<file path="config.mk">
export PLATFORM = ihp-sg13g2
export DESIGN_NAME = sram_frame_loader
export DESIGN_NICKNAME = d
export VERILOG_FILES = /design/src/rtl/sram_frame_loader_pkg.sv /design/src/rtl/sram_frame_loader_packer.sv /design/src/rtl/sram_frame_loader.sv
export SDC_FILE = /design/constraint.sdc
export NUM_CORES = 1
export LEC_CHECK = 0
export ABC_AREA = 1
export BUFFER_PORTS_ARGS = -buffer_cell sg13g2_buf_2
export CORE_MARGIN = 35
export CORE_UTILIZATION = 50
export CTS_CLUSTER_SIZE = 8
export DETAILED_ROUTE_END_ITERATION = 6
export PLACE_DENSITY = 0.71
export SLEW_MARGIN = 20
export SYNTH_ARGS = -nofsm -noshare
export SYNTH_HDL_FRONTEND = slang
export SYNTH_SLANG_ARGS = --single-unit
</file>
<file path="constraint.sdc">
create_clock -name clk -period 1.7 [get_ports clk]
set_clock_uncertainty 0.1 [all_clocks]
set_input_delay 0.17 -clock clk [delete_from_list [all_inputs] [get_ports clk]]
set_output_delay 0.17 -clock clk [all_outputs]
set_load 0.1 [all_outputs]
</file>
<file path="src/rtl/sram_frame_loader_pkg.sv">
// ---------------------------------------------------------------------------
// sram_frame_loader_pkg
// Shared widths, the loader state enum and the pixel beat payload used by
// sram_frame_loader and its pixel_packer lane register.
// ---------------------------------------------------------------------------
package sram_frame_loader_pkg;

  localparam int unsigned PIX_W        = 8;
  localparam int unsigned PIX_PER_WORD = 8;
  localparam int unsigned WORD_W       = 64;
  localparam int unsigned CNT_W        = $clog2(PIX_PER_WORD);

  // Loader control states
  typedef enum logic [1:0] {
    IDLE     = 2'd0,
    WAIT_SOF = 2'd1,
    FILL     = 2'd2,
    DONE     = 2'd3
  } loaderState_t;

  // One pixel beat on the input stream
  typedef struct packed {
    logic             sof;
    logic [PIX_W-1:0] data;
  } pixBeat_t;

endpackage : sram_frame_loader_pkg

</file>
<file path="src/rtl/sram_frame_loader_packer.sv">
// ---------------------------------------------------------------------------
// pixel_packer
// Packs PIX_PER_WORD pixels MSB-first into one WORD_W word. Pixel k of a word
// lands in word[WORD_W-1-PIX_W*k -: PIX_W].
//
// Ports:
//   clk, reset   clock and synchronous active-high reset
//   clear        empty the lane register and zero the byte counter
//   loadFirst    store pixIn as byte 0 of a fresh word (counter -> 1)
//   push         store pixIn in the next byte lane
//   pixIn        pixel value
//   wordDone_c   push of the last byte of a word this cycle (combinational)
//   word_c       packed word including the pixel being pushed (combinational)
// Priority: clear > loadFirst > push.
// ---------------------------------------------------------------------------
module pixel_packer
  import sram_frame_loader_pkg::*;
(
  input  logic              clk,
  input  logic              reset,
  input  logic              clear,
  input  logic              loadFirst,
  input  logic              push,
  input  logic [PIX_W-1:0]  pixIn,
  output logic              wordDone_c,
  output logic [WORD_W-1:0] word_c
);

  logic [CNT_W-1:0]  byteCnt;
  logic [WORD_W-1:0] laneReg;

  // Merge the incoming pixel into its lane so a completed word is available
  // in the same cycle as its last handshake.
  always_comb begin
    word_c = laneReg;
    for (int unsigned k = 0; k < PIX_PER_WORD; k++) begin
      if (push && (byteCnt == CNT_W'(k))) begin
        word_c[(PIX_PER_WORD-1-k)*PIX_W +: PIX_W] = pixIn;
      end
    end
  end

  assign wordDone_c = push && (byteCnt == CNT_W'(PIX_PER_WORD - 1));

  // Lane register and byte counter; the counter wraps naturally after the last lane
  always_ff @(posedge clk) begin
    if (reset || clear) begin
      laneReg <= '0;
      byteCnt <= '0;
    end else if (loadFirst) begin
      laneReg <= {pixIn, {(WORD_W-PIX_W){1'b0}}};
      byteCnt <= CNT_W'(1);
    end else if (push) begin
      laneReg <= word_c;
      byteCnt <= byteCnt + CNT_W'(1);
    end
  end

endmodule : pixel_packer

</file>
<file path="src/rtl/sram_frame_loader.sv">
// ---------------------------------------------------------------------------
// sram_frame_loader
// Fills one frame of SRAM1 from an 8-bit pixel stream on request of the
// Gaussian stage. Eight pixels are packed MSB-first per 64-bit word and
// written to consecutive word addresses starting at 0. frameReady pulses once
// the whole frame is written.
//
// Ports:
//   clk, reset   clock and synchronous active-high reset
//   getNext      fill request (level, only looked at in IDLE)
//   pix_valid    pixel present on pix_data
//   pix_data     pixel value
//   pix_sof      current pixel is the first of a frame
//   pix_ready    loader accepts a pixel this cycle
//   we1          SRAM1 write enable, one cycle per word
//   write_addr1  SRAM1 word address
//   data1        packed word
//   frameReady   one-cycle pulse after the last word is written
//   sofErr       one-cycle pulse on an SOF that arrives mid-frame
//   busy         loader is in any state other than IDLE
// All outputs are registered.
// ---------------------------------------------------------------------------
module sram_frame_loader
  import sram_frame_loader_pkg::*;
#(
  parameter int unsigned FRAME_WORDS = 524288,
  parameter int unsigned ADDR_W      = 20
) (
  input  logic              clk,
  input  logic              reset,
  input  logic              getNext,
  input  logic              pix_valid,
  input  logic [PIX_W-1:0]  pix_data,
  input  logic              pix_sof,
  output logic              pix_ready,
  output logic              we1,
  output logic [ADDR_W-1:0] write_addr1,
  output logic [WORD_W-1:0] data1,
  output logic              frameReady,
  output logic              sofErr,
  output logic              busy
);

  localparam logic [ADDR_W-1:0] LAST_ADDR = ADDR_W'(FRAME_WORDS - 1);

  loaderState_t      state;
  loaderState_t      nextState;
  pixBeat_t          beat;
  logic              handshake;
  logic              loadFirst;
  logic              pushPix;
  logic              clearPacker;
  logic              issueWrite;
  logic              sofHit;
  logic              wordDone_c;
  logic [WORD_W-1:0] word_c;
  logic [ADDR_W-1:0] wordAddr;

  assign beat.sof  = pix_sof;
  assign beat.data = pix_data;

  assign handshake = pix_valid && pix_ready;

  // Datapath strobes; kept out of the FSM block because the packer's
  // wordDone_c depends on pushPix.
  assign loadFirst   = handshake && beat.sof && ((state == WAIT_SOF) || (state == FILL));
  assign pushPix     = handshake && !beat.sof && (state == FILL);
  assign sofHit      = handshake && beat.sof && (state == FILL);
  assign clearPacker = (state == IDLE);
  // An SOF never pushes, so a word completing under SOF is never written.
  assign issueWrite  = wordDone_c;

  pixel_packer u_packer (
    .clk        (clk),
    .reset      (reset),
    .clear      (clearPacker),
    .loadFirst  (loadFirst),
    .push       (pushPix),
    .pixIn      (beat.data),
    .wordDone_c (wordDone_c),
    .word_c     (word_c)
  );

  // State register
  always_ff @(posedge clk) begin
    if (reset) begin
      state <= IDLE;
    end else begin
      state <= nextState;
    end
  end

  // Next-state logic
  always_comb begin
    nextState = state;
    case (state)
      IDLE: begin
        if (getNext) begin
          nextState = WAIT_SOF;
        end
      end
      WAIT_SOF: begin
        if (loadFirst) begin
          nextState = FILL;
        end
      end
      FILL: begin
        if (issueWrite && (wordAddr == LAST_ADDR)) begin
          nextState = DONE;
        end
      end
      DONE: begin
        nextState = IDLE;
      end
      default: begin
        nextState = IDLE;
      end
    endcase
  end

  // Word address counter: restarts on every SOF, advances after each write
  always_ff @(posedge clk) begin
    if (reset || clearPacker || loadFirst) begin
      wordAddr <= '0;
    end else if (issueWrite) begin
      wordAddr <= wordAddr + ADDR_W'(1);
    end
  end

  // Output registers; ready/busy follow the state being entered
  always_ff @(posedge clk) begin
    if (reset) begin
      pix_ready   <= 1'b0;
      busy        <= 1'b0;
      we1         <= 1'b0;
      write_addr1 <= '0;
      data1       <= '0;
      frameReady  <= 1'b0;
      sofErr      <= 1'b0;
    end else begin
      pix_ready  <= (nextState == WAIT_SOF) || (nextState == FILL);
      busy       <= (nextState != IDLE);
      we1        <= issueWrite;
      frameReady <= (state == DONE);
      sofErr     <= sofHit;
      if (issueWrite) begin
        write_addr1 <= wordAddr;
        data1       <= word_c;
      end
    end
  end

endmodule : sram_frame_loader

</file>
-- Word-level counts from Yosys, hierarchy flattened
Index checks and enable logic that the tools add are counted.
- output and inout port bits: 89
- input bits: 13
- register bits: 178
- logic and storage cells: 69
- equality and inequality tests: 13
- reductions and logical operators: 25
- multiplexer cells: 16
- $add $sub $neg: 2
- operators with widths (cell ; count):
    $mux 64 ; 2
    $mux 8 ; 8
    $add 20x1->20 const B ; 1
    $eq 20x19->1 const B ; 1
    $logic_and 1x1->1 ; 15
    $eq 3x3->1 const B ; 4
    $pmux 2 s4 ; 1
    $eq 2x2->1 const B ; 3
    $eq 3x2->1 const B ; 2
    $mux 2 ; 3
    $eq 2x1->1 const B ; 2
    $logic_or 1x1->1 ; 4
    $reduce_bool 2->1 ; 2
    $add 3x1->3 const B ; 1
    $eq 3x1->1 const B ; 1
    $logic_not 3->1 ; 1
    $logic_not 2->1 ; 1
    $mux 1 ; 2
    $reduce_or 2->1 ; 1
    $logic_not 1->1 ; 1

-- Depth between registers and ports, before layout
Gate-level depths: netlist of run 1.
- depth after elaboration: 9
- mapped depth: 13

-- Cells and area by module
From an unflattened synthesis of run 1, not the netlist that was laid out.
- cell total of the unflattened synthesis: 884
- area, all modules: 14625.6 µm²
- modules (own cells, without submodules) (module ; cells each ; area an instance (µm²) ; sequential area each (µm²) ; times used):
    sram_frame_loader ; 507 ; 8629.3 ; 5437.8 ; 1
    pixel_packer ; 377 ; 5996.3 ; 3282.2 ; 1

-- Worst setup path before layout of run 1
OpenSTA, ideal clock, no wires.
- path kind: reg-to-reg
- start point: register pix_ready
- end point: register wordAddr[17]
- required time: 1.480 ns
- cell stages (with the launch flop): 12
- arrival time: 1.568 ns
- slack: -0.088 ns
- buffers on the path: 1
- cell sequence: dfrbpq_1 nand2_1 nor2_2 nand4_1 buf_4 nor3_2 nand3_1 nor3_2 nand3_1 nor3_1 nor2b_1 nor2_1
- cells in the longest elaborated chain, start to end: 4
- elaborated cells on any way between the ends: 7
- those cells by class: reduce/logical: 7
- ends and longest elaborated chain (item ; line ; text):
    start: declaration ; sram_frame_loader.sv:35 ; output logic pix_ready,
    start signal: assignment ; sram_frame_loader.sv:141 ; pix_ready <= (nextState == WAIT_SOF) || (nextState == FILL);
    $logic_and 1x1->1 (*) ; sram_frame_loader.sv:62 ; assign handshake = pix_valid && pix_ready;
    $logic_and 1x1->1 (on tied branches) (2 in a row) ; sram_frame_loader.sv:67, sram_frame_loader.sv:66 ;
    $logic_and 1x1->1 / $logic_or 1x1->1 (equally long branches) ; sram_frame_loader_packer.sv:43, sram_frame_loader.sv:123 ;
    end signal: assignment ; sram_frame_loader.sv:126 ; wordAddr <= wordAddr + ADDR_W'(1);
    end: declaration ; sram_frame_loader.sv:57 ; logic [ADDR_W-1:0] wordAddr;
Every way passes the cells marked *; elsewhere a longest branch is shown, timed or not.
A chain may end at the register's enable or synchronous reset.

-- Worst setup path after layout of run 1
- start point: register state[0]
- end point: register wordAddr[17]
- cells in the longest elaborated chain, start to end: 4
- elaborated cells on any way between the ends: 9
- those cells by class: eq/ne: 2; reduce/logical: 7
- ends and longest elaborated chain (item ; line ; text):
    start: declaration ; sram_frame_loader.sv:46 ; loaderState_t state;
    start signal: assignment ; sram_frame_loader.sv:89 ; state <= nextState;
    $eq 2x1->1 / $eq 2x2->1 (equally long branches) ; sram_frame_loader.sv:66, sram_frame_loader.sv:67 ;
    $logic_or 1x1->1 ; sram_frame_loader.sv:66 ; assign loadFirst = handshake && beat.sof && ((state == WAIT_SOF) || (state == FILL));
    $logic_and 1x1->1 ; sram_frame_loader.sv:66 ;
    $logic_or 1x1->1 ; sram_frame_loader.sv:123 ; if (reset || clearPacker || loadFirst) begin
Several ways; a longest one is shown, not always the timed one.

==> impl_metrics.ini, run 1 <==
[worst_setup_path]
cp.arrival_ps = 1930
startpoint_type = register
cp_slowest_stage_delay_ps = 190
crit_path_end_kind = register
cp.depth = 14
crit_buf_inv = 4
rr_worst_depth = 14
required_ps = 1850
path_class = register to register
crit_fanout = 6
cp_slowest_cell = dfrbpq_2
r2r_slack_ps = -70
crit_chain = inv_4 > nand2_2 > nor2_2 > nand4_1 > buf_2 > nor3_2 > nand3_1 > nor3_2 > nand3_1 > buf_4 > buf_1 > nor3_2 > nor2b_1 > nor2_1
cp_top_family = simple AND/OR/NAND/NOR gates
crit_top_cell = nor3_2

[synth]
synth.area.top_cells = dfrbpq_1, o21ai_1, a21oi_1
netlist_instances = 752
yosys_most_used_dff = dfrbpq_1
netlist_area_mm2 = 0.01317
yosysSeqAreaShare_pct = 63.22
synth_seq_cells = 170
synthDominantCellAreaShare_pct = 63.22
synth_commonest_cells = dfrbpq_1, nor2_1, o21ai_1
syn_area_per_cell_um2 = 17.52
synth_top_area_cell = dfrbpq_1
synth_cell_types = 27
ys_warn_count = 1
yosysMostFrequentCell = dfrbpq_1

[grt]
grt_use_total_pct = 6.710
grt_pass1_vias = 6196
grt_first_pass_wirelength_mm = 42.20
grt_max_degree = 17
grt_antenna_before_repair = 0
grt_overflow_total = 0

[timing]
fin_crit_ps = 1773
rsz0062_at_grt = yes
setup-violations-final = 6
drv_fanout = 1
slew_headroom_pct = 88.96
tightest_slew_ps = 276.8
final_max_slew_viol_count = 0
setup_tns_ps = -308.7
hold_viol_final = 0
final.setup.worst_slack_ps = -73.06
fmax_ghz = 0.5640
period_share_pct = 104.3

[clock_network]
numCtsBuffers = 49
clk_pin_slew_ps = 30
cts_tree = built
cts_buffer_depth = 3
numClockSinks = 170
htree_levels = 5
clk_latency_ps = 370
root_buffer = buf_8

[placement]
gp_congestion = 0.5021
dp_cells = 1057
post-place-ws_ps = -81.88
dp_hpwl_mm = 20.64
io_buffers = 101

[routing]
wl_metal2_mm = 15.10
dr.max_layer_used = Metal5
antenna_left = 0
drt_iter0_markers = 245
drcViolationCount = 0
metal4_length_um = 699
routed_wl_mm = 28.06
dr_total_vias = 6101
via_per_inst = 5.282
wl_metal3_mm = 12.25
first_pass_iters = 4
wl_per_cell_um = 24.29

[hold_path]
whs_path_depth = 2
hold_class = register to register

[flow_run]
cap_violations = 0

[die]
nWellTaps = 0
dieArea_mm2 = 0.05397
die_w_um = 232.3
core.rowCount = 42
die_h_um = 232.3
fp.coreArea_mm2 = 0.02576
ios = 102
start_util_pct = 51.14

[pwr]
switching_share_pct = 14.88
finalPower_mw = 9.746
ir_drop_mv = 16.37
p_comb_share_pct = 2.2
seqPwrFrac_pct = 55.7
p_clk_share_pct = 42.1
power_density_mw_per_mm2 = 549.4
internal_power_mw = 8.295
switching_power_mw = 1.450
leakagePower_nw = 606.0

[final_layout]
num_antenna_cells = 0
area_delta_synth_final_pct = 34.67
layoutNonFillerInstCount = 1155
fin_nets = 1159
drive_gt1_share_pct = 17.14
final_core_util_pct = 68.87
fill_cells = 1262

[status]
failed_checks = fanout limit, setup timing
status = finished, violations left
layout by cell type, fill, tap and decap left out, drive strengths merged:
| cell type | count |
|---|---|
| buf | 270 |
| tiehi | 170 |
| dfrbpq | 170 |
| nor2 | 128 |
| o21ai | 115 |
| a21oi | 108 |
| inv | 65 |
| nor3 | 35 |
| nand2b | 31 |
| nand3 | 14 |
| nand2 | 14 |
| dlygate4sd3 | 12 |
| a221oi | 8 |
| nand4 | 4 |
| nor2b | 3 |
| and2 | 2 |
| nor4 | 2 |
| a22oi | 1 |
| a21o | 1 |
| or2 | 1 |
| and3 | 1 |
timing repair:
| item | CTS | global route |
|---|---|---|
| gates resized for setup | 2 | 14 |
| setup endpoints to repair | 2 | 10 |
| hold buffers | 12 | 0 |
| setup buffers | 4 | 24 |
| pin swaps | 1 | 8 |
| hold endpoints to repair | 29 | 0 |
final cells by class:
cell class | instances | area [um2] | share of cell area, %
tie | 170 | 1234 | 6.955
sequential | 170 | 8334 | 46.98
clock buffer | 50 | 1511 | 8.520
inverter | 55 | 304.8 | 1.718
timing repair buffer | 232 | 2159 | 12.17
multi-input combinational | 468 | 4142 | 23.35
clock inverter | 10 | 54.43 | 0.3068
registers in the layout, indices dropped and copies added, names as in the netlist, 2 cells and up:
signal and count:
data1 64, write_addr1 20, state 2, u_packer.byteCnt 3, wordAddr 20, u_packer.laneReg 56
metrics by stage:
step	area [um2]	hold slack (ps)
after global placement	15700	174.8
final	17740	181.2
after floorplan	14400	166.7
after CTS	17500	186.4
after detailed placement	15700	178.1
after global routing	17740	198.9
worst min-delay path, cell delays in order (launching register included):
cell      delay (ps)
dfrbpq_1         170
inv_1             30
a21oi_1           50
power groups by stage:
stage               Clock, mW  Combinational, mW  Sequential, mW
finish                   4.10              0.210            5.43
global route             4.34              0.236            5.43
CTS                      4.15              0.198            5.43
detailed placement          0              0.180            5.48
global placement            0              0.180            5.48
floorplan                   0              0.101            5.49
path summary, 6_finish.rpt:
| path | startpoint | end |
|---|---|---|
| max | state[0] | wordAddr[17] |
| min | write_addr1[1] | write_addr1[1] |
| max reg2reg | state[0] | wordAddr[17] |
| min reg2reg | write_addr1[1] | write_addr1[1] |
kinds of logic (layout without fill, tap and decap cells):
kind of cell    Yosys count  count (layout)  share of synthesized area [%]
simple gates            235             235                          14.72
compound gates          233             233                          16.42
flops                   170             170                          63.22
buf+inv                 113             347                          5.579
other cells               1             170                        0.05510
per-layer routing:
metal	vias up	global-route usage, %
Metal5	-	0
Metal4	3	0
Metal3	105	10.89
Metal2	2711	16.49
Metal1	3282	-
No activity file was read; power rests on OpenSTA's default activity.
==> inputs of run 2 (changes only) <==
- CTS_CLUSTER_SIZE: 8 -> 5
- RECOVER_POWER: not set -> 100
==> impl_metrics.ini, run 2 (synthesized netlist as in run 1, its figures left out) <==
[placement]
place_area_mm2 = 0.01570
io_buffers = 101
gp_congestion = 0.5021
dp_hpwl_mm = 20.64
dp_cells = 1057

[pwr]
leakagePower_nw = 603.9
finalPower_mw = 9.743
power_density_mw_per_mm2 = 554.5
ir_drop_mv = 16.32

[worst_setup_path]
crit_chain = inv_4 > nand2_2 > nor2_2 > nand4_1 > buf_2 > nor3_2 > nand3_1 > nor3_2 > nand3_1 > buf_4 > buf_1 > nor3_2 > nor2b_1 > nor2_1
cp_slowest_cell = dfrbpq_2
crit_top_cell = nor3_2
startpoint_type = register
cp_top_family = simple AND/OR/NAND/NOR gates
crit_fanout = 6
cp.arrival_ps = 1920
path_class = register to register
cp_slowest_stage_delay_ps = 190
required_ps = 1850
crit_path_end_kind = register
crit_buf_inv = 4

[routing]
metal4_length_um = 519
drt_iter0_markers = 249
first_pass_iters = 4
wl_metal3_mm = 12.29
routed_wl_mm = 27.97
via_per_inst = 5.296
antenna_left = 0
wl_per_cell_um = 24.21
drcViolationCount = 0
wl_metal2_mm = 15.16
dr_total_vias = 6117

[timing]
hold_viol_final = 0
fmax_ghz = 0.5644
tightest_slew_ps = 484.3
period_share_pct = 104.2
holdWs_ps = 179.9
slew_headroom_pct = 80.69
fin_crit_ps = 1772
rsz0062_at_grt = yes
drv_fanout = 1
final_max_slew_viol_count = 0
setup-violations-final = 6
final.setup.worst_slack_ps = -71.77

[final_layout]
seq_area_mm2 = 0.008334
multi_input_area_mm2 = 0.004139
layout_commonest_cell = buf_1
fin_nets = 1159
design_area_mm2 = 0.01757
largest_reg_flops = 64
top_regs = data1 x64, u_packer.laneReg x56
layoutNonFillerInstCount = 1155
top_register = data1
drive_gt1_share_pct = 9.264
final_cell_mix = buf_1, tiehi, dfrbpq_1, nor2_1, o21ai_1
area_delta_synth_final_pct = 33.40
num_antenna_cells = 0
fill_cells = 1305
final_core_util_pct = 68.22

[status]
status = finished, violations left
failed_checks = fanout limit, setup timing

[grt]
grt_max_degree = 17
grt_overflow_total = 0
grt_first_pass_wirelength_mm = 42.20
grt_antenna_before_repair = 0
grt_use_total_pct = 6.710
grt_pass1_vias = 6196

[die]
start_util_pct = 51.14
core.rowCount = 42
ios = 102
nWellTaps = 0
dieArea_mm2 = 0.05397
die_w_um = 232.3
fp.coreArea_mm2 = 0.02576
die_h_um = 232.3

[clock_network]
cts_buffer_depth = 3
root_buffer = buf_8
numClockSinks = 170
clk_latency_ps = 370
cts_tree = built
htree_levels = 5
numCtsBuffers = 49
clk_pin_slew_ps = 30

[hold_path]
hold_class = register to register

[flow_run]
cap_violations = 0
run 2: changes by cell type in the layout (fill, tap and decap cells not counted):
cell / previous run / this run
buf_1: 93 / 183
buf_2: 115 / 25
nor2_1: 121 / 122
nor2_2: 7 / 6
run 2: metal layers:
layer / part of all wire, % / vias to the layer above / global-route usage (%)
Metal1: - / 3283 / -
Metal2: 54 / 2750 / 16.49
Metal5: 0 / - / 0
Metal3: 44 / 84 / 10.89
Metal4: 1.9 / 0 / 0
run 2: worst min-delay path: stages (launching register included):
cell and delay (ps):
dfrbpq_1 170, inv_1 30, a21oi_1 50
run 2: per-stage QoR:
| step | TNS [ps] | setup slack, ps |
|---|---|---|
| after floorplan | 0 | 80.27 |
| after global placement | 0 | 72.02 |
| after detailed placement | -129.8 | -81.88 |
| after CTS | 0 | 16.34 |
| after global routing | -2459 | -208.9 |
| final | -313.6 | -71.77 |
run 2: layout make-up:
type | count | area share [%]
clock buffers | 50 | 8.601
clock inverters | 10 | 0.3098
inverters | 55 | 1.735
multi-input cells | 468 | 23.55
flip-flops and latches | 170 | 47.42
tie cells | 170 | 7.021
repair buffers | 232 | 11.36
run 2: path summary, 6_finish.rpt:
kind	start	endpoint	slack, ps	cells past startpoint
max	state[0]	wordAddr[17]	-70	14
min	write_addr1[1]	write_addr1[1]	180	2
max reg2reg	state[0]	wordAddr[17]	-70	14
min reg2reg	write_addr1[1]	write_addr1[1]	180	2
run 2: where the power goes:
part	total [mW]	switching [mW]	internal, mW
clock network	4.10	1.29	2.81
logic	0.209	0.157	0.0515
registers	5.43	0.00293	5.43
run 2: repair_timing:
action	in CTS	in global routing
setup buffers	4	24
gates resized for setup	2	14
hold endpoints to repair	29	0
hold buffers	12	0
pin swaps	1	8
endpoints found under the setup margin	2	10
==> inputs of run 3 (changes only) <==
- CELL_PAD_IN_SITES_DETAIL_PLACEMENT: not set -> 1
- CELL_PAD_IN_SITES_GLOBAL_PLACEMENT: not set -> 1
- CORE_UTILIZATION: 50 -> 46
- PLACE_DENSITY: 0.71 -> 0.8
==> impl_metrics.ini, run 3 (synthesized netlist as in run 1, its figures left out) <==
[routing]
wl_per_cell_um = 26.26
dr_total_vias = 6055
drcViolationCount = 0
first_pass_iters = 4
drt_iter0_markers = 277
via_per_inst = 5.252
antenna_left = 0
routed_wl_mm = 30.28

[timing]
slew_headroom_pct = 82.24
setup-violations-final = 0
hold_viol_final = 0
fin_crit_ps = 1645
final_max_slew_viol_count = 0
tightest_slew_ps = 445.2
fmax_ghz = 0.6081
drv_fanout = 1
rsz0062_at_grt = yes
period_share_pct = 96.74

[clock_network]
clk_pin_slew_ps = 30
numClockSinks = 170
numCtsBuffers = 49
root_buffer = buf_8
htree_levels = 5
cts_tree = built
cts_buffer_depth = 3
clk_latency_ps = 380

[worst_setup_path]
startpoint_type = primary input
r2r_slack_ps = 80
required_ps = 1850
rr_endpoint = wordAddr[18]
crit_fanout = 3
cp.arrival_ps = 1790
path_class = primary input to register
crit_path_end_kind = register
rr_startpoint = state[0]
rr_worst_depth = 11
crit_path_end = wordAddr[18]
cp-startpoint = pix_valid

[placement]
dp_cells = 1068
io_buffers = 101
dp_hpwl_mm = 22.80
gp_congestion = 0.5260

[die]
nWellTaps = 0
ios = 102
dieArea_mm2 = 0.05723
start_util_pct = 46.88
die_h_um = 239.2
fp.coreArea_mm2 = 0.02810
die_w_um = 239.2
core.rowCount = 44

[final_layout]
final_core_util_pct = 62.93
layoutNonFillerInstCount = 1153
layout_commonest_cell = tiehi
top_regs = data1 x64, u_packer.laneReg x56
drive_gt1_share_pct = 14.22
fin_nets = 1158
final_cell_mix = tiehi, dfrbpq_1, nor2_1, buf_1, o21ai_1
largest_reg_flops = 64
area_delta_synth_final_pct = 34.24
num_antenna_cells = 0
top_register = data1

[grt]
grt_max_degree = 17
grt_antenna_before_repair = 0
grt_first_pass_wirelength_mm = 45.56
grt_use_total_pct = 6.903
grt_pass1_vias = 6332
grt_overflow_total = 0

[hold_path]
hold_class = primary input to register

[pwr]
leakagePower_nw = 640.0
power_density_mw_per_mm2 = 552.1
ir_drop_mv = 10.70

[flow_run]
cap_violations = 0

[status]
status = finished, violations left
failed_checks = fanout limit
-- run 3: how the worst min path moves through the flow --
stage / startpoint / endpoint / depth (start not counted)
floorplan: u_packer.laneReg[39] / data1[39] / 2
global placement: write_addr1[3] / write_addr1[3] / 2
detailed placement: data1[33] / data1[33] / 2
CTS: pix_data[6] / u_packer.laneReg[46] / 3
global route: pix_data[5] / u_packer.laneReg[21] / 3
finish: pix_data[5] / u_packer.laneReg[21] / 3
-- run 3: where the power goes --
group / switching, mW / internal (mW) / total [mW]
combinational: 0.159 / 0.0529 / 0.212
sequential: 0.00252 / 5.43 / 5.43
clock: 1.31 / 2.81 / 4.12
total: 1.47 / 8.29 / 9.76
-- run 3: critical path: stages --
cell	delay, ps
dlygate4sd3_1	350
buf_2	70
nand2_1	80
nor2_2	90
nand4_1	120
buf_4	110
nor3_2	120
nand4_1	140
buf_2	130
nor3_2	140
nand4_1	180
a21oi_1	90
-- run 3: final cells by class --
| type | count | area [um2] |
|---|---|---|
| clock inverter | 10 | 54.43 |
| sequential | 170 | 8330 |
| fill | 1828 | 10420 |
| tie | 170 | 1234 |
| multi-input combinational | 468 | 4106 |
| inverter | 55 | 303.0 |
| timing repair buffer | 231 | 2152 |
| clock buffer | 49 | 1504 |
-- run 3: repair_timing --
action                                 CTS  global route
setup buffers                            2            13
endpoints found under the hold margin   14             1
pin swaps                                0             7
hold buffers                            10             1
setup endpoints to repair                2            74
resized for setup                        0             9
-- run 3: metrics by stage --
stage	hold slack (ps)	setup TNS [ps]	power, mW	worst slack (ps)	area [um2]
final	20.84	0	9.762	55.48	17680
after global routing	1.070	-64.14	10.02	-19.85	17680
after CTS	4.294	0	9.791	37.75	17550
after detailed placement	182.1	0	5.663	42.89	15810
after global placement	175.5	0	5.662	114.7	15810
after floorplan	166.7	0	5.592	80.27	14400
-- run 3: routing by layer --
| metal | wire length, um | GRT usage [%] |
|---|---|---|
| Metal2 | 17420 | 17.77 |
| Metal3 | 12350 | 10.44 |
| Metal4 | 511 | 0.1265 |
| Metal5 | 4 | 0 |
